==> src/rtl/ce_prescaler.sv <==
// ce_prescaler: programmable down-counting clock-enable generator with periodic and one-shot modes.
// start arms a period of div_reg cycles; ce_out strobes for one cycle when the counter expires.
module ce_prescaler #(
    parameter int WIDTH       = 16,
    parameter int DEFAULT_DIV = 50000
) (
    input  logic             clk,
    input  logic             rst,
    input  logic             en,
    input  logic             start,
    input  logic             stop,
    input  logic             mode,
    input  logic             div_ld,
    input  logic [WIDTH-1:0] div_in,
    output logic             ce_out,
    output logic             busy,
    output logic             done,
    output logic [WIDTH-1:0] count
);
    typedef enum logic [1:0] {IDLE, RUN, DONE} state_t;
    state_t           state;
    logic [WIDTH-1:0] cnt;
    logic [WIDTH-1:0] div_reg;
    logic             mode_reg;
    assign count = cnt;
    // div_reg updates by non-blocking assignment, so a same-edge start or reload still sees the old divisor
    always_ff @(posedge clk) begin
        if (rst) begin
            state    <= IDLE;
            cnt      <= '0;
            div_reg  <= WIDTH'(DEFAULT_DIV);
            mode_reg <= 1'b0;
            ce_out   <= 1'b0;
            busy     <= 1'b0;
            done     <= 1'b0;
        end else begin
            if (div_ld && div_in != '0) div_reg <= div_in;
            ce_out <= 1'b0;
            if (stop) begin
                state <= IDLE;
                cnt   <= '0;
                busy  <= 1'b0;
                done  <= 1'b0;
            end else if (start) begin
                state    <= RUN;
                cnt      <= div_reg - WIDTH'(1);
                mode_reg <= mode;
                busy     <= 1'b1;
                done     <= 1'b0;
            end else if (state == RUN && en) begin
                if (cnt != '0) begin
                    cnt <= cnt - WIDTH'(1);
                end else begin
                    ce_out <= 1'b1;
                    if (mode_reg) begin
                        state <= DONE;
                        busy  <= 1'b0;
                        done  <= 1'b1;
                    end else begin
                        cnt <= div_reg - WIDTH'(1);
                    end
                end
            end
        end
    end
endmodule
==> config.mk <==
export PLATFORM = asap7
export DESIGN_NAME = ce_prescaler
export DESIGN_NICKNAME = d
export VERILOG_FILES = /design/src/rtl/ce_prescaler.sv
export SDC_FILE = /design/constraint.sdc
export NUM_CORES = 1
export LEC_CHECK = 0
export ABC_AREA = 0
export BUFFER_PORTS_ARGS = -buffer_cell BUFx2_ASAP7_75t_R
export CAP_MARGIN = 20
export CORE_ASPECT_RATIO = 1.25
export CORE_MARGIN = 1.2
export CORE_UTILIZATION = 40
export CORNER = WC
export CTS_CLUSTER_DIAMETER = 5
export CTS_CLUSTER_SIZE = 8
export DETAILED_ROUTE_END_ITERATION = 16
export PLACE_DENSITY_LB_ADDON = 0.25
export SLEW_MARGIN = 20
export SYNTH_ARGS = -nofsm -noshare
export SYNTH_HDL_FRONTEND = slang
export SYNTH_SLANG_ARGS = --single-unit
==> constraint.sdc <==
# times in ps, capacitances in fF
create_clock -name clk -period 470 [get_ports clk]
set_input_delay 117.5 -clock clk [delete_from_list [all_inputs] [get_ports clk]]
set_output_delay 117.5 -clock clk [all_outputs]
set_load 1 [all_outputs]
[Word level (Yosys, flattened, before mapping)]
Cells that the tools add are included.
Widths: inputs -> output; s select.
Storage, ports and cells
  register bits: 37
  bits of input ports: 23
  output and inout port bits: 19
  logic and storage cells: 41
Cells by class
  add/subtract/negate cells: 2
  equal/unequal tests: 3
  mux-type cells: 13
  bitwise gates (word level): 3
  reduce and logical (&&, ||, !) cells: 13
Operators with widths (count)
  $mux 16: 4
  $reduce_bool 16->1: 2
  $sub 16x1->16 const B: 2
  $mux 1: 9
  $reduce_and 3->1: 2
  $reduce_and 2->1: 2
  $reduce_bool 2->1: 2
  $reduce_or 4->1: 1
  $ne 3x2->1 const B: 1
  $not 1->1: 3
  $reduce_or 3->1: 1
  $eq 2x1->1 const B: 1
  $logic_and 1x1->1: 2
  $ne 2x2->1 const B: 1
  $reduce_or 2->1: 1

[Longest topological paths before layout]
  depth in word-level cells: 5
  depth in mapped cells: 8
  mapped depth without buffers: 5

[Worst setup path before layout]
No wires, ideal clock.
  path kind: in2reg
  start: input port div_in[15]
  end: register div_reg[10]
  library setup time: 8.5 ps
  arrival: 424.7 ps
  required time: 461.5 ps
  setup slack: 36.9 ps
  cell stages on the path: 7
  buffers on the path: 2
  cells stage by stage: OR4x1 OR5x1 OAI21x1 BUFx3 NAND2x1 OA211x2 BUFx2
Between the ends
  cells in the longest elaborated chain, start to end: 2
RTL lines
  start, declared: RTL line 14  | input logic [WIDTH-1:0] div_in,
  $reduce_bool 16->1: RTL line 37  | if (div_ld && div_in != '0) div_reg <= div_in;
  $logic_and 1x1->1: RTL line 37
  end signal, assigned: RTL line 31  | div_reg <= WIDTH'(DEFAULT_DIV);
  end signal, assigned: RTL line 37
  end, declared: RTL line 23  | logic [WIDTH-1:0] div_reg;
Every way passes these cells.
A chain may end at the register's enable or synchronous reset.

[Worst setup path in the final report]
  start: register cnt[2], in the netlist count[2]
  end: register cnt[12], in the netlist count[12]
Between the ends
  cells in the longest elaborated chain, start to end: 4
  elaborated cells on any way between the ends: 7
  classes of those cells: 1 x add/sub; 1 x eq/ne; 3 x mux; 2 x reduce/logical
RTL lines
  start, declared: RTL line 22  | logic [WIDTH-1:0] cnt;
  start signal, assigned: RTL line 46  | cnt <= div_reg - WIDTH'(1);
  start signal, assigned: RTL line 52  | cnt <= cnt - WIDTH'(1);
  start signal, assigned: RTL line 60  | cnt <= div_reg - WIDTH'(1);
  $sub 16x1->16 / $reduce_bool 16->1 (equally long branches): RTL line 52, 51
  $mux 16: RTL line 51  | if (cnt != '0) begin
  $mux 16: RTL line 50  | end else if (state == RUN && en) begin
  $mux 16: RTL line 44  | end else if (start) begin
Parallel ways exist; a longest one is shown, timed or not. The select of a mux whose other input is x is not followed.

==> flow_summary.ini <==
[pwr]
power_frac_clock_pct = 20.9
switching_share_pct = 30.44
vdd_drop_max_uv = 1430
combPwrFrac_pct = 34.8
p_int_uw = 124.4
cellPowerDensity_nw_per_um2 = 4520
p_leak_nw = 457.2
pwr-share-seq_pct = 44.3
p_switching_uw = 54.65

[clock_network]
htree_levels = 2
clockBufferDepth = 2
cts_hold_buf = 0
clock-sinks = 36
cts_resized = 0
cts_tree = built
clk_latency_ps = 77
cts_buffers = 5
clkTransAtPathRegs_ps = 52
root_buffer = BUFx2
postCtsSetupBuffers = 0

[layout]
drive_gt1_share_pct = 46.42
post-route-cell-area_sq_um = 39.72
n_fill_cell = 456
area_growth_pct = 14.21
nNetsFinal = 343
final_cell_mix = 70 x BUFx2, 36 x DFFHQNx1, 27 x INVx1
final_common_cell = BUFx2
finalNonFillerCells = 397
antenna_cells = 0

[flow_run]
max_cap_violations = 0

[place]
dp.cells = 389
hpwlAfterDp_um = 528.5
pre_cts_ws_ps = 19.12
postPlaceCellArea_sq_um = 39.09
place_congestion = 0.5560
port_buffers = 41

[synthesis]
synth_warnings = 1
synth-seq-cells = 36
syn_area_sq_um = 34.77
synth_cell_types = 34
avgSynthCellArea_sq_um = 0.1251
synthCells = 278
ys_seq_area_share_pct = 30.19
synth_fp_nets = 301

[floorplan]
fp.dieW_um = 10.74
die_y_um = 12.82
placementRows = 38
dieArea_sq_um = 137.7
initial_core_util_pct = 41.02
core_area_sq_um = 84.77
io_pins = 42

[global_routing]
track_usage_pct = 6.065
grt_pass1_vias = 2383
grt_pass1_wl_um = 1094
overflow = 0
grt_max_degree = 18

[worst_setup_path]
cpMostUsedCell = AND4x2
path_class = reg -> reg
slowest_delay_ps = 96
cp.required_ps = 526
critPathSlowestCell = DFFHQNx1
crit_chain = AND4x1 -> AND4x2 -> AO32x1 -> BUFx3 -> OR3x1 -> AND4x2
arrival_ps = 504
startpoint_type = register
path_max_fanout = 17
reg2reg_slack_ps = 22
endpoint_kind = register

[drt]
wl_m2_um = 255
routed-wl-m4_um = 47
drt_iter0_markers = 45
dr.pass1.iters = 4
ant_nets = 0
wl_m3_um = 329
vias = 2474
routed_wl_um = 652
drc_errors = 0
wire_per_inst_um = 1.642
via_per_inst = 6.232

[sta]
rsz0062_at_grt = false
fin_tns_setup_ps = 0
skew_ps = 7.413
fin_crit_ps = 448.1
period_share_pct = 95.35
setup_viol = 0
maxSlewViolCount = 0
whs_ps = 77.60
fmax_mhz = 2231
hold_violations = 0
worst-slew-pin-transition_ps = 117.7
max_slew_margin_pct = 63.22
layout_setup_ws_ps = 21.85

[outcome]
outcome = completed

[min_path]
holdCritPathClass = in -> reg
-- critical path: cells and delay by family (launching register included) --
kind | cells | cell delay (ps)
AO/OA/AOI/OAI | 1 | 49
buffers and inverters | 1 | 59
flip-flops | 1 | 96
AND/OR/NAND/NOR | 4 | 220
-- cells in the mapped netlist (all sizes together) --
library cell / count / area [sq um]
DFFHQN: 36 / 10.50
BUF: 31 / 2.814
INV: 27 / 1.181
NAND2: 19 / 1.662
AND4: 18 / 1.881
AND2: 17 / 1.487
XNOR2: 16 / 2.566
AND3: 15 / 1.312
AO21: 12 / 1.050
OA211: 11 / 1.283
OA21: 11 / 1.123
AOI21: 10 / 1.166
AO32: 7 / 0.8165
NOR2: 7 / 0.6707
OR2: 7 / 0.6124
OR3: 6 / 0.5249
OA31: 5 / 1.094
AND5: 4 / 0.4666
AO221: 3 / 0.4374
OAI21: 3 / 0.3499
OR4: 3 / 0.3062
NAND3: 2 / 0.3208
OR5: 2 / 0.2333
XOR2: 2 / 0.3208
AO22: 1 / 0.1312
AO33: 1 / 0.1458
AOI211: 1 / 0.1750
OA22: 1 / 0.1458
-- path summary, 6_finish.rpt --
path | startpoint | endpoint | cells past startpoint
hold / removal | div_in[9] | div_reg[9]$_SDFFE_PP1P_ | 2
setup / recovery | count[2]$_SDFFE_PP0P_ | count[12]$_SDFFE_PP0P_ | 6
setup reg to reg | count[2]$_SDFFE_PP0P_ | count[12]$_SDFFE_PP0P_ | 6
hold reg to reg | count[3]$_SDFFE_PP0P_ | count[3]$_SDFFE_PP0P_ | 2
-- per-stage QoR --
stage	total power, mW	utilization, %
2_1_floorplan	0.1375	-
6_report	0.1795	46.85
5_1_grt	0.1864	46.85
3_5_place_dp	0.1452	46.11
3_3_place_gp	0.1451	46.11
4_1_cts	0.1806	46.85
-- final cells by class --
type	count	area (sq um)	area share (%)
Inverter	27	1.181	2.974
Clock buffer	8	0.6269	1.579
Multi-Input combinational cell	184	20.28	51.06
Tap cell	76	2.216	5.580
Sequential cell	36	10.50	26.43
Timing Repair Buffer	66	4.913	12.37
-- power by group through the flow --
stage,Clock (mW),Combinational [mW],Sequential (mW)
2_1_floorplan,0,0.0539,0.0836
3_3_place_gp,0,0.0626,0.0825
3_5_place_dp,0,0.0626,0.0825
4_1_cts,0.0382,0.0629,0.0796
5_1_grt,0.0406,0.0659,0.0799
6_report,0.0375,0.0625,0.0795
-- metal layers --
layer,vias up,global-route usage (%),part of all wire [%]
M7,-,0,0
M6,0,0,0
M5,0,1.737,3.1
M4,21,2.158,7.2
M3,99,12.93,50
M2,1304,12.57,39
M1,1050,-,-
-- logic make-up after synthesis --
kind of cell | share of synthesized area, %
and+or+nand+nor | 27.25
AOI/OAI and AO/OA | 22.77
DFF | 30.19
buffers and inverters | 11.49
xor gates and xnor gates | 8.302
Note: power is estimated with default switching activity, not from simulation.
